$ cat config.mk
export PLATFORM = ihp-sg13g2
export DESIGN_NAME = sum_frame_controller
export DESIGN_NICKNAME = d
export VERILOG_FILES = /design/src/rtl/sum_ctrl_pkg.sv /design/src/rtl/sum_ctrl_timeout.sv /design/src/rtl/sum_frame_controller.sv
export SDC_FILE = /design/constraint.sdc
export NUM_CORES = 1
export LEC_CHECK = 0
export BUFFER_PORTS_ARGS = -buffer_cell sg13g2_buf_2
export CORE_MARGIN = 25
export CORE_UTILIZATION = 55
export DETAILED_ROUTE_END_ITERATION = 8
export HOLD_SLACK_MARGIN = 0.03
export PLACE_DENSITY = 0.91
export SLEW_MARGIN = 20
export SYNTH_ARGS = -nofsm -noshare
export SYNTH_HDL_FRONTEND = slang
export SYNTH_HIERARCHICAL = 1
export SYNTH_SLANG_ARGS = --single-unit
$ cat constraint.sdc
create_clock -name CLK -period 3.75 [get_ports CLK]
set_clock_uncertainty 0.2 [all_clocks]
set_input_delay 0.75 -clock CLK [delete_from_list [all_inputs] [get_ports CLK]]
set_output_delay 0.75 -clock CLK [all_outputs]
set_load 0.02 [all_outputs]
$ cat src/rtl/sum_ctrl_pkg.sv
// sum_ctrl_pkg: shared state encoding and default sizing for the sum frame datapath
package sum_ctrl_pkg;
  typedef enum logic [2:0] {IDLE, CLEAR, STREAM, WAIT_SUM, HOLD} state_t;
  localparam int SUM_W_DEF = 17;
  localparam int FRAME_LEN_DEF = 256;
  localparam int TIMEOUT_DEF = 64;
endpackage

$ cat src/rtl/sum_ctrl_timeout.sv
// sum_ctrl_timeout: loadable down-counter whose expire flags the last enabled cycle before it runs out
module sum_ctrl_timeout #(
  parameter int W = 7
) (
  input  logic         clk,
  input  logic         rst,
  input  logic         load,
  input  logic         en,
  input  logic [W-1:0] value,
  output logic [W-1:0] count,
  output logic         expire
);
  always_ff @(posedge clk) begin
    if (rst) count <= '0;
    else if (load) count <= value;
    else if (en && count != '0) count <= count - W'(1);
  end
  assign expire = en && count == W'(1);
endmodule

$ cat src/rtl/sum_frame_controller.sv
// sum_frame_controller: frames FRAME_LEN counter samples into the summer and holds the captured sum
module sum_frame_controller
  import sum_ctrl_pkg::*;
#(
  parameter int SUM_W     = SUM_W_DEF,
  parameter int FRAME_LEN = FRAME_LEN_DEF,
  parameter int TIMEOUT   = TIMEOUT_DEF
) (
  input  logic             CLK,
  input  logic             RST,
  input  logic             start,
  input  logic             abort,
  output logic             cnt_clr,
  output logic             cnt_en,
  output logic             data_start,
  input  logic [SUM_W-1:0] sum,
  input  logic             sum_enable,
  output logic [SUM_W-1:0] result,
  output logic             result_valid,
  input  logic             result_ready,
  output logic             busy,
  output logic             timeout_err
);
  localparam int IW = $clog2(FRAME_LEN);
  localparam int TW = $clog2(TIMEOUT + 1);
  state_t state, state_n;
  logic [IW-1:0] idx;
  logic [TW-1:0] tmo;
  logic expire;
  sum_ctrl_timeout #(.W(TW)) u_tmo (
    .clk(CLK),
    .rst(RST),
    .load(state != WAIT_SUM),
    .en(state == WAIT_SUM),
    .value(TW'(TIMEOUT)),
    .count(tmo),
    .expire(expire)
  );
  always_comb begin
    state_n = state;
    if (abort && state != IDLE) state_n = IDLE;
    else if (state == IDLE) state_n = start ? CLEAR : IDLE;
    else if (state == CLEAR) state_n = STREAM;
    else if (state == STREAM) state_n = idx == IW'(FRAME_LEN - 1) ? WAIT_SUM : STREAM;
    else if (state == WAIT_SUM) state_n = sum_enable ? HOLD : expire ? IDLE : WAIT_SUM;
    else if (state == HOLD) state_n = result_ready ? IDLE : HOLD;
    else state_n = IDLE;
  end
  always_ff @(posedge CLK) begin
    if (RST) begin
      state <= IDLE;
      idx <= '0;
      result <= '0;
      timeout_err <= 1'b0;
    end else begin
      state <= state_n;
      idx <= (state == STREAM && state_n == STREAM) ? idx + IW'(1) : '0;
      if (state == WAIT_SUM && sum_enable && !abort) result <= sum;
      if (state == IDLE && start) timeout_err <= 1'b0;
      else if (state == WAIT_SUM && expire && !sum_enable && !abort) timeout_err <= 1'b1;
    end
  end
  // the WAIT_SUM close marker is the cycle where the timeout counter is still full
  assign data_start   = (state == STREAM && idx == '0) || (state == WAIT_SUM && tmo == TW'(TIMEOUT));
  assign cnt_clr      = state == CLEAR;
  assign cnt_en       = state == STREAM;
  assign result_valid = state == HOLD;
  assign busy         = state != IDLE;
endmodule

## After elaboration in Yosys (flattened, before gate mapping)

Cells that the tools add are included.

| operators by class | value |
|---|---|
| add/sub/neg operators | 2 |
| bitwise gates (word level) | 1 |
| equality and inequality tests | 9 |
| mux-type cells | 13 |
| reductions and logical operators | 23 |

Operator list:

| cell | number |
|---|---|
| $mux 3 | 8 |
| $mux 7 | 2 |
| $logic_and 1x1->1 | 12 |
| $eq 3x2->1 const B | 3 |
| $add 8x1->8 const B | 1 |
| $eq 8x8->1 const B | 1 |
| $logic_not 8->1 | 1 |
| $eq 7x1->1 const B | 1 |
| $eq 7x7->1 const B | 1 |
| $reduce_bool 7->1 | 1 |
| $sub 7x1->7 const B | 1 |
| $reduce_or 2->1 | 3 |
| $eq 3x1->1 const B | 1 |
| $eq 3x3->1 const B | 1 |
| $logic_not 3->1 | 1 |
| $ne 3x2->1 const B | 1 |
| $reduce_bool 3->1 | 1 |
| $logic_not 1->1 | 2 |
| $mux 1 | 2 |
| $mux 2 | 1 |
| $reduce_bool 2->1 | 1 |
| $logic_or 1x1->1 | 1 |
| $not 1->1 | 1 |

| storage, ports and cells | value |
|---|---|
| word-level logic and storage cells | 54 |
| input bits | 23 |
| flip-flop bits (word level) | 36 |

## Depth between registers and ports, before layout

Gate-level depths: netlist of the first run.

| depth | value |
|---|---|
| depth in word-level cells | 13 |
| depth in mapped cells | 8 |
| gate-level depth less buffers | 7 |

## By module

The synthesis of the first run kept the hierarchy.

By module, submodules not included:

| module | cells an instance | area each (um^2) | instances |
|---|---|---|---|
| sum_frame_controller | 148 | 2,592.7 | 1 |
| sum_ctrl_timeout | 57 | 823.7 | 1 |

## Worst setup path before layout of the first run

OpenSTA, ideal clock, no wires.

| path | value |
|---|---|
| kind | register to output |
| start | register state[0] |
| end | output data_start |
| setup slack | 2.161 ns |
| cell stages (with the launch flop) | 5 |
| data required time | 2.800 ns |
| data arrival time | 0.639 ns |
| cells stage by stage | dfrbpq_1 nor2b_2 and2_1 nand3_1 nand2_1 |

| between the ends | value |
|---|---|
| word-level cells in the longest chain between the ends | 3 |
| elaborated cells between the ends (all ways) | 5 |
| classes of those cells | eq/ne: 2; reduce/logical: 3 |

RTL lines:

| item | RTL line | RTL |
|---|---|---|
| start: declaration | sum_frame_controller.sv:26 | `state_t state, state_n;` |
| start signal: assignment | sum_frame_controller.sv:56 | `state <= state_n;` |
| $eq 3x2->1 | sum_frame_controller.sv:64 | `assign data_start = (state == STREAM && idx == '0) \|\| (state == WAIT_SUM && tmo == TW'(TIMEOUT));` |
| $logic_and 1x1->1 | sum_frame_controller.sv:64 |  |
| $logic_or 1x1->1 (*) | sum_frame_controller.sv:64 |  |
| end: declaration | sum_frame_controller.sv:15 | `output logic data_start,` |

Mark *: on every way between the ends. The rest lies on a longest branch, timed or not.

## Worst setup path after layout of the first run

Same ends and word-level chain as after synthesis.

==> results of run 1 <==
==> worst max-delay path, delay by kind of cell, from the launching register on <==
family                 cells  cell delay, ps
AND/OR/NAND/NOR            4             440
flip-flops                 1             230
buffers and inverters      1             100
==> where the power goes <==
group	total, mW	switching (mW)	internal, mW
logic	0.0505	0.0302	0.0202
registers	0.533	0.00639	0.527
clock network	0.179	0.0876	0.0910
==> cells in the mapped netlist <==
library cell	number
sg13g2_a22oi_1	3
sg13g2_nor2b_1	6
sg13g2_nand3b_1	1
sg13g2_and4_2	1
sg13g2_nor2_2	2
sg13g2_and2_1	4
sg13g2_dfrbpq_1	36
sg13g2_nand2b_1	1
sg13g2_buf_1	2
sg13g2_buf_8	1
sg13g2_tielo	1
sg13g2_nand3_1	10
sg13g2_buf_4	3
sg13g2_and4_1	2
sg13g2_inv_1	12
sg13g2_nor2_1	16
sg13g2_a21o_1	3
sg13g2_nor2b_2	2
sg13g2_buf_2	2
sg13g2_a221oi_1	6
sg13g2_xor2_1	4
sg13g2_nor4_1	5
sg13g2_a21oi_1	13
sg13g2_nor4_2	1
sg13g2_o21ai_1	3
sg13g2_or2_1	1
sg13g2_xnor2_1	3
sg13g2_tiehi	2
sg13g2_nand2_1	28
sg13g2_a21oi_2	10
sg13g2_nand2_2	10
sg13g2_nand4_1	2
sg13g2_and3_1	1
sg13g2_nor3_1	8
==> area by class of cell <==
type | count | area share
Clock inverter | 4 | 0.00513
Tie cell | 43 | 0.0735
Multi-Input combinational cell | 146 | 0.345
Clock buffer | 9 | 0.0308
Inverter | 12 | 0.0154
Timing Repair Buffer | 56 | 0.115
Sequential cell | 36 | 0.415
==> per-layer routing <==
| metal | share of wire | GRT usage | up-vias |
|---|---|---|---|
| Metal4 | 0.031 | 0 | 0 |
| Metal3 | 0.42 | 0.0843 | 53 |
| Metal1 | - | - | 886 |
| Metal5 | 0 | 0 | - |
| Metal2 | 0.55 | 0.154 | 689 |
==> state kept, by name (all words and copies together), names as in the netlist <==
signal and flops:
state 3, u_tmo/count 7, idx 8, result 17, timeout_err 1
==> kinds of logic (layout without fill, tap and decap cells) <==
group           count (synthesis)  count (layout)  share of synthesized area
simple gates                  101             101                      0.268
flops                          36              36                      0.516
xor+xnor                        7               7                     0.0297
compound gates                 38              38                      0.131
other cells                     3              43                    0.00637
buf+inv                        20              81                     0.0483
==> metrics by stage <==
step / utilization / setup WS [ps]
6_report: 0.718 / 1800
5_1_grt: 0.718 / 1710
4_1_cts: 0.718 / 1790
3_5_place_dp: 0.692 / 1820
3_3_place_gp: 0.692 / 1890
2_1_floorplan: - / 2160
==> how the worst max path moves through the flow <==
stage	to	slack, ps	cells past startpoint	start
2_1_floorplan	data_start	2160	4	state[0]$_SDFF_PP0_
3_3_place_gp	result[4]$_SDFFE_PP0P_	1890	5	RST
3_5_place_dp	result[2]$_SDFFE_PP0P_	1820	5	RST
4_1_cts	data_start	1790	5	state[0]$_SDFF_PP0_
5_1_grt	data_start	1710	5	state[0]$_SDFF_PP0_
6_report	data_start	1800	5	state[0]$_SDFF_PP0_
==> summary.md, run 1 <==
| Metric | Value |
|---|---|
| Overall power after layout | 0.762 mW |
| Layout-stage area growth over the synthesis result | 24.3% |
| Final-report max-slew violation count | 0 |
| Die width | 129 um |
| Chain of cells forming the critical path | nor2b_2, and2_1, nand3_1, nand2_1, buf_2 |
| Result of the run | finished clean |
| Placed Instances | 293 |
| Number of tap cells inserted | 0 |
| GR Util All Layers | 0.0576 |
| Max clock buf depth | 2 |
| First-pass GRT wire length | 10200 um |
| Worst-case headroom to the max-slew limit | 0.896 |
| Slowest stage delay, CP | 230 ps |
| Vertical die dimension | 129 um |
| Most common cell after layout, fill and taps aside | sg13g2_buf_2 |
| Number of distinct library cell variants in the gate-level netlist after synthesis | 34 |
| Synth Cell Area | 0.00342 sq mm |
| Register area | 0.00176 sq mm |
| FF-to-FF path depth | 8 |
| Placer Congestion | 0.521 |
| R2R Setup Slk | 2150 ps |
| Post-place instance area | 0.00410 sq mm |
| Area share of the largest cell type after synthesis | 0.516 |
| Accumulated negative setup slack | 0 ps |
| Fill count | 281 |
| Effective utilization at floorplan | 0.578 |
| Peak fanout along the critical path | 5 |
| WL final | 6850 um |
| Gates resized, CTS repair | 0 |
| Hold Path End | result[4]$_SDFFE_PP0P_ |
| Hold wc startpoint | result[4]$_SDFFE_PP0P_ |
| Metal4 wire len | 210 um |
| Data arrival, critical path | 1000 ps |
| Total setup violations reported at the end of the flow | 0 |
| Most used cells in the layout excluding fill and tap cells | 45 x sg13g2_buf_2, 37 x sg13g2_tiehi, 36 x sg13g2_dfrbpq_1 |
| Die Area | 0.0166 sq mm |
| Worst min path class | reg2reg |
| Antenna-violating nets left | 0 |
| Via density per instance | 5.32 |
| Layout Nets | 327 |
| Worst Hold Margin | 101 ps |
| Via count of the first global-routing pass | 1570 |
| Slew at the pin closest to its max-slew limit | 262 ps |
| Post CTS Setup Buffer Count | 0 |
| Endpoint of the lowest-slack register-to-register path | u_tmo/count[4]$_SDFFE_PP0P_ |
| Total inserted antenna cells | 0 |
| Number of max-fanout violations in the final report | 0 |
| Post-route cell area | 0.00425 sq mm |
| Count of buffers from port buffering | 45 |
| Drt first-iter violations | 168 |
| Minimum clock period after layout | 1950 ps |
| Detail Route Metal3 WL | 2880 um |
| Drt pass-1 iters | 4 |
| Number of max-cap violations | 0 |
| Peak supply drop | 1030 uV |
| Flip-flop and latch count after synthesis | 36 |
| Count of pins on the block boundary | 46 |
| Fraction of layout instances using a drive strength above 1 | 0.261 |
| Leakage power of the design | 123 nW |
| Post-CTS Hold Fix Bufs | 0 |
| Number of cells on the worst hold path | 2 |
| Area of combinational cells with multiple inputs | 0.00147 sq mm |
| Final standard cell count with taps included and fillers excluded | 306 |
| Maximum number of pins on one net before global-route repair | 9 |
| Clock tree from TritonCTS | built |
| Startpoint class of the critical path | register |
| Kind of critical path | reg2out |
| Clock slew at the register clock pins of the worst setup and hold paths | 40 ps |
| Clk Tree Root Cell | sg13g2_buf_4 |
| Type of destination of the critical path | output pin |
| Leading post-synthesis cells by cell area | sg13g2_dfrbpq_1 52%, sg13g2_nand2_1 5.9%, sg13g2_a21oi_2 4.2% |
| Number of antenna violations at the first check in global routing | 0 |
| TritonCTS Buffers | 9 |
| Warning count from the yosys run | 4 |
| RSZ-0062 raised after global routing | no |
| Number of levels in the clock H-tree | 3 |
| CP max stage cell | sg13g2_dfrbpq_1 |
| Remaining global-route overflow | 0 |
| DP Wirelength | 5540 um |
| Avg Inst Size Synth | 16.7 sq um |
| Area of the core | 0.00591 sq mm |
| Num rows | 20 |
| Share of the cycle needed by the critical path after routing | 0.519 |
| Clock latency on the worst-skew pair | 220 ps |
| Number of standard cells after synthesis | 205 |
| Total count of hold-check failures in the final report | 0 |
| Reg-to-Reg Start | state[0]$_SDFF_PP0_ |
| Total number of vias | 1628 |
| Length of routed wiring on Metal2 | 3760 um |
| Cell Pwr Density | 179 mW/mm^2 |
| Fmax achieved | 514 MHz |
| WP data required | 2800 ps |
| Fraction of the yosys area taken by sequential cells | 0.516 |
| Cell taking the most area after synthesis | sg13g2_dfrbpq_1 |
| Average routed wire per standard cell | 22.4 um |
| Clock sink total | 36 |
| Post-route DRC | 0 |
(Power assumes the default switching activity.)
==> run 2: changes to the inputs <==
--- a/config.mk
+++ b/config.mk
@@ -5,12 +5,13 @@
 export SDC_FILE = /design/constraint.sdc
 export NUM_CORES = 1
 export LEC_CHECK = 0
+export ABC_AREA = 1
 export BUFFER_PORTS_ARGS = -buffer_cell sg13g2_buf_2
 export CORE_MARGIN = 25
-export CORE_UTILIZATION = 55
+export CORE_UTILIZATION = 54
 export DETAILED_ROUTE_END_ITERATION = 8
 export HOLD_SLACK_MARGIN = 0.03
-export PLACE_DENSITY = 0.91
+export PLACE_DENSITY = 0.9
 export SLEW_MARGIN = 20
 export SYNTH_ARGS = -nofsm -noshare
 export SYNTH_HDL_FRONTEND = slang
==> constraint.sdc (replaced) <==
create_clock -name CLK -period 1.9 [get_ports CLK]
set_clock_uncertainty 0.2 [all_clocks]
set_input_delay 0.38 -clock CLK [delete_from_list [all_inputs] [get_ports CLK]]
set_output_delay 0.38 -clock CLK [all_outputs]
set_load 0.02 [all_outputs]
==> run 2 against run 1 <==
Clock power up 97%. Flip-flop and latch count unchanged. Via count up 2.5%. First-iteration DRC count down 6.0%. Area after synthesis up 0.53%. Critical endpoint is now idx[2]$_SDFF_PP0_. Synthesized cell count up 9.8%. Register-to-register slack worse by 1900 ps. Count of clock-buffer cells in the layout unchanged. Worst hold slack worse by 14 ps. Sequential power up 97%. Global-route usage down 0.21 points.
==> summary.md, run 2 <==
| Metric | Value |
|---|---|
| First-pass GRT wire length | 10500 um (was 10200 um) |
| Remaining global-route overflow | 0 (unchanged) |
| Most used cells in the layout excluding fill and tap cells | 45 x sg13g2_buf_2, 37 x sg13g2_inv_1, 37 x sg13g2_tiehi (was 45 x sg13g2_buf_2, 37 x sg13g2_tiehi, 36 x sg13g2_dfrbpq_1) |
| Peak fanout along the critical path | 8 (was 5) |
| Die width | 130 um (was 129 um) |
| Number of standard cells after synthesis | 225 (was 205) |
| Die Area | 0.0168 sq mm (was 0.0166 sq mm) |
| Share of total power in sequential cells | 0.691 (was 0.699) |
| Cell taking the most area after synthesis | sg13g2_dfrbpq_1 (unchanged) |
| WP data required | 1790 ps (was 2800 ps) |
| Data arrival, critical path | 1520 ps (was 1000 ps) |
| P_int | 1.27 mW (was 0.638 mW) |
| Area share of the largest cell type after synthesis | 0.513 (was 0.516) |
| Worst-case headroom to the max-slew limit | 0.902 (was 0.896) |
| Peak supply drop | 6130 uV (was 1030 uV) |
| Slew at the pin closest to its max-slew limit | 246 ps (was 262 ps) |
| Leakage power of the design | 121 nW (was 123 nW) |
| Drt pass-1 iters | 4 (unchanged) |
| GR Util All Layers | 0.0555 (was 0.0576) |
| Clock latency on the worst-skew pair | 220 ps (about the same) |
| Total count of hold-check failures in the final report | 0 (unchanged) |
| Number of max-cap violations | 0 (unchanged) |
| Accumulated negative setup slack | 0 ps (unchanged) |
| Number of distinct library cell variants in the gate-level netlist after synthesis | 28 (was 34) |
| Count of buffers from port buffering | 45 (unchanged) |
| Total inserted antenna cells | 0 (unchanged) |
| Via count of the first global-routing pass | 1601 (was 1570) |
| Clock slew at the register clock pins of the worst setup and hold paths | 40 ps (about the same) |
| Number of max-fanout violations in the final report | 0 (unchanged) |
| Top cells by count, synth | 36 x sg13g2_dfrbpq_1, 33 x sg13g2_inv_1, 26 x sg13g2_a21oi_1 (was 36 x sg13g2_dfrbpq_1, 28 x sg13g2_nand2_1, 16 x sg13g2_nor2_1) |
| Maximum number of pins on one net before global-route repair | 9 (unchanged) |
| Post-CTS Hold Fix Bufs | 0 (unchanged) |
| Post CTS Setup Buffer Count | 0 (unchanged) |
| Num rows | 20 (unchanged) |
| Vertical die dimension | 130 um (was 129 um) |
| Result of the run | finished clean (unchanged) |
| Count of pins on the block boundary | 46 (unchanged) |
| Cell with the most instances after synthesis | sg13g2_dfrbpq_1 (unchanged) |
| Layout-stage area growth over the synthesis result | 25.7% (was 24.3%) |
| Overall power after layout | 1.53 mW (was 0.762 mW) |
| Via density per instance | 5.05 (was 5.32) |
| Flip-flop cell with the highest count after synthesis | sg13g2_dfrbpq_1 (unchanged) |
| Gates resized, CTS repair | 0 (unchanged) |
| RSZ-0062 raised after global routing | no (unchanged) |
| Leading post-synthesis cells by cell area | sg13g2_dfrbpq_1 51%, sg13g2_a21oi_1 6.9%, sg13g2_o21ai_1 5.8% (was sg13g2_dfrbpq_1 52%, sg13g2_nand2_1 5.9%, sg13g2_a21oi_2 4.2%) |
| Total setup violations reported at the end of the flow | 0 (unchanged) |
| Final-report max-slew violation count | 0 (unchanged) |
| Combinational share of power | 0.079 (was 0.066) |
| Kind of critical path | reg2reg (was reg2out) |
| Net switching component of the power | 0.258 mW (was 0.124 mW) |
| Clock sink total | 36 (unchanged) |
| Minimum clock period after layout | 1630 ps |
| Fraction of layout instances using a drive strength above 1 | 0.245 (was 0.261) |
| Max clock buf depth | 2 (unchanged) |
| Post-place instance area | 0.00417 sq mm (was 0.00410 sq mm) |
| Type of destination of the critical path | register (was output pin) |
| Number of levels in the clock H-tree | 3 (unchanged) |
| TritonCTS Buffers | 9 (unchanged) |
| Post-route DRC | 0 (unchanged) |
| Avg Inst Size Synth | 15.3 sq um (was 16.7 sq um) |
| Post-route cell area | 0.00432 sq mm (was 0.00425 sq mm) |
| Relative contribution of the clock network to total power | 0.231 (was 0.234) |
| Reg with most FFs | result (unchanged) |
| Number of tap cells inserted | 0 (unchanged) |
| Fraction of the yosys area taken by sequential cells | 0.513 (was 0.516) |
| Placer Congestion | 0.480 (was 0.521) |
| Worst min path class | reg2reg (unchanged) |
| Average routed wire per standard cell | 20.1 um (was 22.4 um) |
| Number of flip-flops in the largest register | 17 (unchanged) |
| R2R Setup Slk | 270 ps (was 2150 ps) |
| Net Sw Frac | 0.169 (was 0.163) |
| WL final | 6630 um (was 6850 um) |
| Effective utilization at floorplan | 0.574 (was 0.578) |
| Clock tree from TritonCTS | built (unchanged) |
| Cell Pwr Density | 353 mW/mm^2 (was 179 mW/mm^2) |
| Clk Tree Root Cell | sg13g2_buf_4 (unchanged) |
| Synth Cell Area | 0.00343 sq mm (was 0.00342 sq mm) |
| Antenna-violating nets left | 0 (unchanged) |
| Total number of vias | 1668 (was 1628) |
| Drt first-iter violations | 158 (was 168) |
| Layout Nets | 351 (was 327) |
| Area of the core | 0.00599 sq mm (was 0.00591 sq mm) |
| Flip-flop and latch count after synthesis | 36 (unchanged) |
| Warning count from the yosys run | 4 (unchanged) |
| Startpoint class of the critical path | register (unchanged) |
| Share of the cycle needed by the critical path after routing | 0.860 |
| Most common cell after layout, fill and taps aside | sg13g2_buf_2 (unchanged) |
| Regs by FF count | result: 17 flops, idx: 8 flops, u_tmo/count: 7 flops (unchanged) |
| Number of antenna violations at the first check in global routing | 0 (unchanged) |
| Fmax achieved | 612 MHz |
| DP Wirelength | 5330 um (was 5540 um) |
run 2: power groups by stage:
stage	registers [mW]	logic [mW]	clock network (mW)
3_5_place_dp	1.07	0.118	0
3_3_place_gp	1.07	0.114	0
5_1_grt	1.05	0.136	0.399
4_1_cts	1.05	0.119	0.367
2_1_floorplan	1.07	0.0725	0
6_report	1.05	0.120	0.352
run 2: critical path: stages (launching register included):
cell,delay [ps]
sg13g2_dfrbpq_1,220
sg13g2_inv_4,40
sg13g2_nor3_2,180
sg13g2_nand2_2,140
sg13g2_nor4_1,220
sg13g2_nor3_2,100
sg13g2_nor2_1,80
sg13g2_nand2_1,80
sg13g2_nand2_2,50
sg13g2_nand2_2,110
sg13g2_nor2b_1,80
run 2: final cells by class:
class	instances	area, sq um
clock buffers	9	131
clock inverters	4	21.8
fillers	306	1670
inverters	38	223
multi-input cells	143	1370
flip-flops and latches	36	1760
tie cells	43	312
repair buffers	57	495
run 2: path summary, 6_finish.rpt:
check        cells after the start                     from                 endpoint
max                             10      state[0]$_SDFF_PP0_        idx[2]$_SDFF_PP0_
min reg2reg                      2  result[10]$_SDFFE_PP0P_  result[10]$_SDFFE_PP0P_
max reg2reg                     10      state[0]$_SDFF_PP0_        idx[2]$_SDFF_PP0_
min                              2  result[10]$_SDFFE_PP0P_  result[10]$_SDFFE_PP0P_
run 2: kinds of logic (layout without fill, tap and decap cells):
logic type,count (synthesis),after routing,share of synthesized area
AND/OR/NAND/NOR,83,83,0.222
AO/OA/AOI/OAI,53,53,0.148
XOR/XNOR,7,7,0.0296
other,3,43,0.00634
flip-flops,36,36,0.513
buffers and inverters,43,108,0.0808
run 2: per-layer routing:
metal,part of all wire,track usage,wire length [um],vias to the layer above
Metal2,0.59,0.158,3920,709
Metal3,0.37,0.0734,2430,40
Metal5,0.0044,0,29,-
Metal4,0.037,0,248,3
Metal1,-,-,-,916
run 2: stage by stage:
| step | util | cells | hold slack (ps) | worst slack, ps |
|---|---|---|---|---|
| 3_3_place_gp | 0.696 | 317 | 74.2 | 340 |
| 3_5_place_dp | 0.696 | 317 | 78.9 | 264 |
| 4_1_cts | 0.721 | 330 | 91.5 | 245 |
| 5_1_grt | 0.721 | 330 | 83.4 | 84.1 |
| 6_report | 0.721 | 330 | 86.3 | 265 |
| 2_1_floorplan | - | 265 | 99.4 | 357 |
==> run 3: changes to the inputs <==
--- a/config.mk
+++ b/config.mk
@@ -7,7 +7,7 @@
 export LEC_CHECK = 0
 export ABC_AREA = 1
 export BUFFER_PORTS_ARGS = -buffer_cell sg13g2_buf_2
-export CORE_MARGIN = 25
+export CORE_MARGIN = 22
 export CORE_UTILIZATION = 54
 export DETAILED_ROUTE_END_ITERATION = 8
 export HOLD_SLACK_MARGIN = 0.03
==> run 3 against run 2 <==
Clock power down 2%. First-iteration DRC count decreased by 61%. Cell count shrank 0.61%. Via count is 1.7% lower. Register-to-register slack worse by 20 ps. Critical path type unchanged. Critical endpoint is now idx[1]$_SDFF_PP0_. Highest routed layer is now Metal4.
==> summary.md, run 3 (same netlist as run 2, synthesis figures left out) <==
| Metric | Value |
|---|---|
| Result of the run | finished clean (unchanged) |
| Clock latency on the worst-skew pair | 220 ps (about the same) |
| Fraction of layout instances using a drive strength above 1 | 0.253 (was 0.245) |
| Number of antenna violations at the first check in global routing | 0 (unchanged) |
| Die Area | 0.0153 sq mm (was 0.0168 sq mm) |
| GR Util All Layers | 0.0631 (was 0.0555) |
| Number of flip-flops in the largest register | 17 (unchanged) |
| FF-to-FF path depth | 10 (unchanged) |
| Cell Pwr Density | 352 mW/mm^2 (was 353 mW/mm^2) |
| Antenna-violating nets left | 0 (unchanged) |
| Via density per instance | 5.00 (was 5.05) |
| Count of buffers from port buffering | 45 (unchanged) |
| Endpoint of the lowest-slack register-to-register path | idx[1]$_SDFF_PP0_ (was idx[2]$_SDFF_PP0_) |
| Clock slew at the register clock pins of the worst setup and hold paths | 40 ps (about the same) |
| Most used cells in the layout excluding fill and tap cells | 46 x sg13g2_buf_2, 37 x sg13g2_inv_1, 37 x sg13g2_tiehi (was 45 x sg13g2_buf_2, 37 x sg13g2_inv_1, 37 x sg13g2_tiehi) |
| RSZ-0062 raised after global routing | no (unchanged) |
| Overall power after layout | 1.52 mW (was 1.53 mW) |
| TritonCTS Buffers | 9 (unchanged) |
| Data arrival, critical path | 1550 ps (was 1520 ps) |
| Effective utilization at floorplan | 0.574 (unchanged) |
| Share of the cycle needed by the critical path after routing | 0.874 (was 0.860) |
| Worst-case headroom to the max-slew limit | 0.889 (was 0.902) |
| Max clock buf depth | 2 (unchanged) |
| Number of levels in the clock H-tree | 3 (unchanged) |
| Total number of vias | 1640 (was 1668) |
| Remaining global-route overflow | 0 (unchanged) |
| Vertical die dimension | 124 um (was 130 um) |
| Regs by FF count | result: 17 flops, idx: 8 flops, u_tmo/count: 7 flops (unchanged) |
| Post CTS Setup Buffer Count | 0 (unchanged) |
| First-pass GRT wire length | 10500 um (about the same) |
| Drt pass-1 iters | 4 (unchanged) |
| Startpoint class of the critical path | register (unchanged) |
| Num rows | 20 (unchanged) |
| Length of routed wiring on Metal2 | 4290 um (was 3920 um) |
| Via count of the first global-routing pass | 1679 (was 1601) |
| Number of max-fanout violations in the final report | 0 (unchanged) |
| Number of tap cells inserted | 0 (unchanged) |
| R2R Setup Slk | 240 ps (was 270 ps) |
| Placer Congestion | 0.518 (was 0.480) |
| Leakage power of the design | 125 nW (was 121 nW) |
| WL final | 6720 um (was 6630 um) |
| Setup WS post-layout | 240 ps (was 265 ps) |
| Hold wc startpoint | result[1]$_SDFFE_PP0P_ (was result[10]$_SDFFE_PP0P_) |
| Peak supply drop | 4180 uV (was 6130 uV) |
| Critical path buffer and inverter count | 1 (unchanged) |
| Placed Instances | 315 (was 317) |
| Count of pins on the block boundary | 46 (unchanged) |
| Minimum clock period after layout | 1660 ps (was 1630 ps) |
| Type of destination of the critical path | register (unchanged) |
| Top cell by count, worst path | sg13g2_nand2_2 (unchanged) |
| Layout Nets | 349 (was 351) |
| Post-route DRC | 0 (unchanged) |
| Post-route cell area | 0.00431 sq mm (was 0.00432 sq mm) |
| WP data required | 1790 ps (about the same) |
| Net Sw Frac | 0.165 (was 0.169) |
| Hold Path End | result[1]$_SDFFE_PP0P_ (was result[10]$_SDFFE_PP0P_) |
| Layout-stage area growth over the synthesis result | 25.6% (was 25.7%) |
| Chain of cells forming the critical path | inv_4, nor3_2, nand2_2, nor4_1, nor3_2, nor2_1, nand2_1, nand2_2, nand2_2, nor2b_1 (unchanged) |
| Final standard cell count with taps included and fillers excluded | 328 (was 330) |
| Drt first-iter violations | 61 (was 158) |
| CP max stage cell | sg13g2_nor4_1 (was sg13g2_dfrbpq_1) |
| Detail Route Metal3 WL | 2330 um (was 2430 um) |
| Critical path launch point | state[0]$_SDFF_PP0_ (unchanged) |
| Final-report max-slew violation count | 0 (unchanged) |
| Clk Tree Root Cell | sg13g2_buf_4 (unchanged) |
| Metal4 wire len | 96 um (was 248 um) |
| Most common cell after layout, fill and taps aside | sg13g2_buf_2 (unchanged) |
| Maximum number of pins on one net before global-route repair | 9 (unchanged) |
| Reg-to-Reg Start | state[0]$_SDFF_PP0_ (unchanged) |
| Relative contribution of the clock network to total power | 0.226 (was 0.231) |
| Total inserted antenna cells | 0 (unchanged) |
| Clock tree from TritonCTS | built (unchanged) |
| Pre-CTS setup slack | 257 ps (was 264 ps) |
| Slowest stage delay, CP | 250 ps (was 220 ps) |
| Number of cells on the worst hold path | 2 (unchanged) |
| Peak fanout along the critical path | 8 (unchanged) |
| Number of max-cap violations | 0 (unchanged) |
| Total setup violations reported at the end of the flow | 0 (unchanged) |
| P_int | 1.27 mW (about the same) |
| Accumulated negative setup slack | 0 ps (unchanged) |
| Gates resized, CTS repair | 0 (unchanged) |
| Area of the core | 0.00599 sq mm (unchanged) |
| Share of total power in sequential cells | 0.694 (was 0.691) |
| Total count of hold-check failures in the final report | 0 (unchanged) |
| Combinational share of power | 0.079 (about the same) |
| Post-place instance area | 0.00416 sq mm (was 0.00417 sq mm) |
| Average routed wire per standard cell | 20.5 um (was 20.1 um) |
| Worst min path class | reg2reg (unchanged) |
| Delay-heaviest family, CP | simple AND/OR/NAND/NOR gates (unchanged) |
| Reg with most FFs | result (unchanged) |
| DP Wirelength | 5600 um (was 5330 um) |
| Kind of critical path | reg2reg (unchanged) |
| Slew at the pin closest to its max-slew limit | 277 ps (was 246 ps) |
| Fmax achieved | 603 MHz (was 612 MHz) |
| Die width | 124 um (was 130 um) |
| Post-CTS Hold Fix Bufs | 0 (unchanged) |
| Net switching component of the power | 0.251 mW (was 0.258 mW) |
| Clock sink total | 36 (unchanged) |
## run 3: changes by cell type in the layout (fill, tap and decap cells not counted)
cell,change
sg13g2_buf_1,-4
sg13g2_buf_2,+1
sg13g2_buf_4,+1
## run 3: worst max path at each step
| stage | end | depth (start not counted) |
|---|---|---|
| 2_1_floorplan | data_start | 4 |
| 3_3_place_gp | idx[4]$_SDFF_PP0_ | 10 |
| 3_5_place_dp | idx[1]$_SDFF_PP0_ | 11 |
| 4_1_cts | idx[1]$_SDFF_PP0_ | 11 |
| 5_1_grt | idx[1]$_SDFF_PP0_ | 10 |
| 6_report | idx[1]$_SDFF_PP0_ | 10 |
## run 3: worst min-delay path: cells and delay by family, from the launching register on
| family | cells | cell delay (ps) |
|---|---|---|
| compound gates | 1 | 50 |
| buf+inv | 1 | 30 |
| flops | 1 | 180 |
## run 3: cell type report
cell class	instances	area [sq um]
tie	43	312
clock buffer	9	131
multi-input combinational	143	1370
timing repair buffer	55	490
fill	296	1670
sequential	36	1760
clock inverter	4	21.8
inverter	38	223
## run 3: metal layers
layer | track usage | share of wire | vias up
Metal1 | - | - | 914
Metal2 | 0.189 | 0.64 | 706
Metal3 | 0.0778 | 0.35 | 20
Metal4 | 0 | 0.014 | 0
Metal5 | 0 | 0 | -
## run 3: power groups by stage
stage               combinational, mW  sequential (mW)  clock [mW]
finish                          0.120             1.05       0.344
global route                    0.135             1.06       0.379
CTS                             0.118             1.05       0.352
detailed placement              0.117             1.07           0
global placement                0.113             1.07           0
floorplan                      0.0725             1.07           0
## run 3: metrics by stage
stage / hold slack (ps) / util
2_1_floorplan: 99.4 / -
3_3_place_gp: 73.8 / 0.695
3_5_place_dp: 79.9 / 0.695
4_1_cts: 92.3 / 0.720
5_1_grt: 95.8 / 0.720
6_report: 89.4 / 0.720
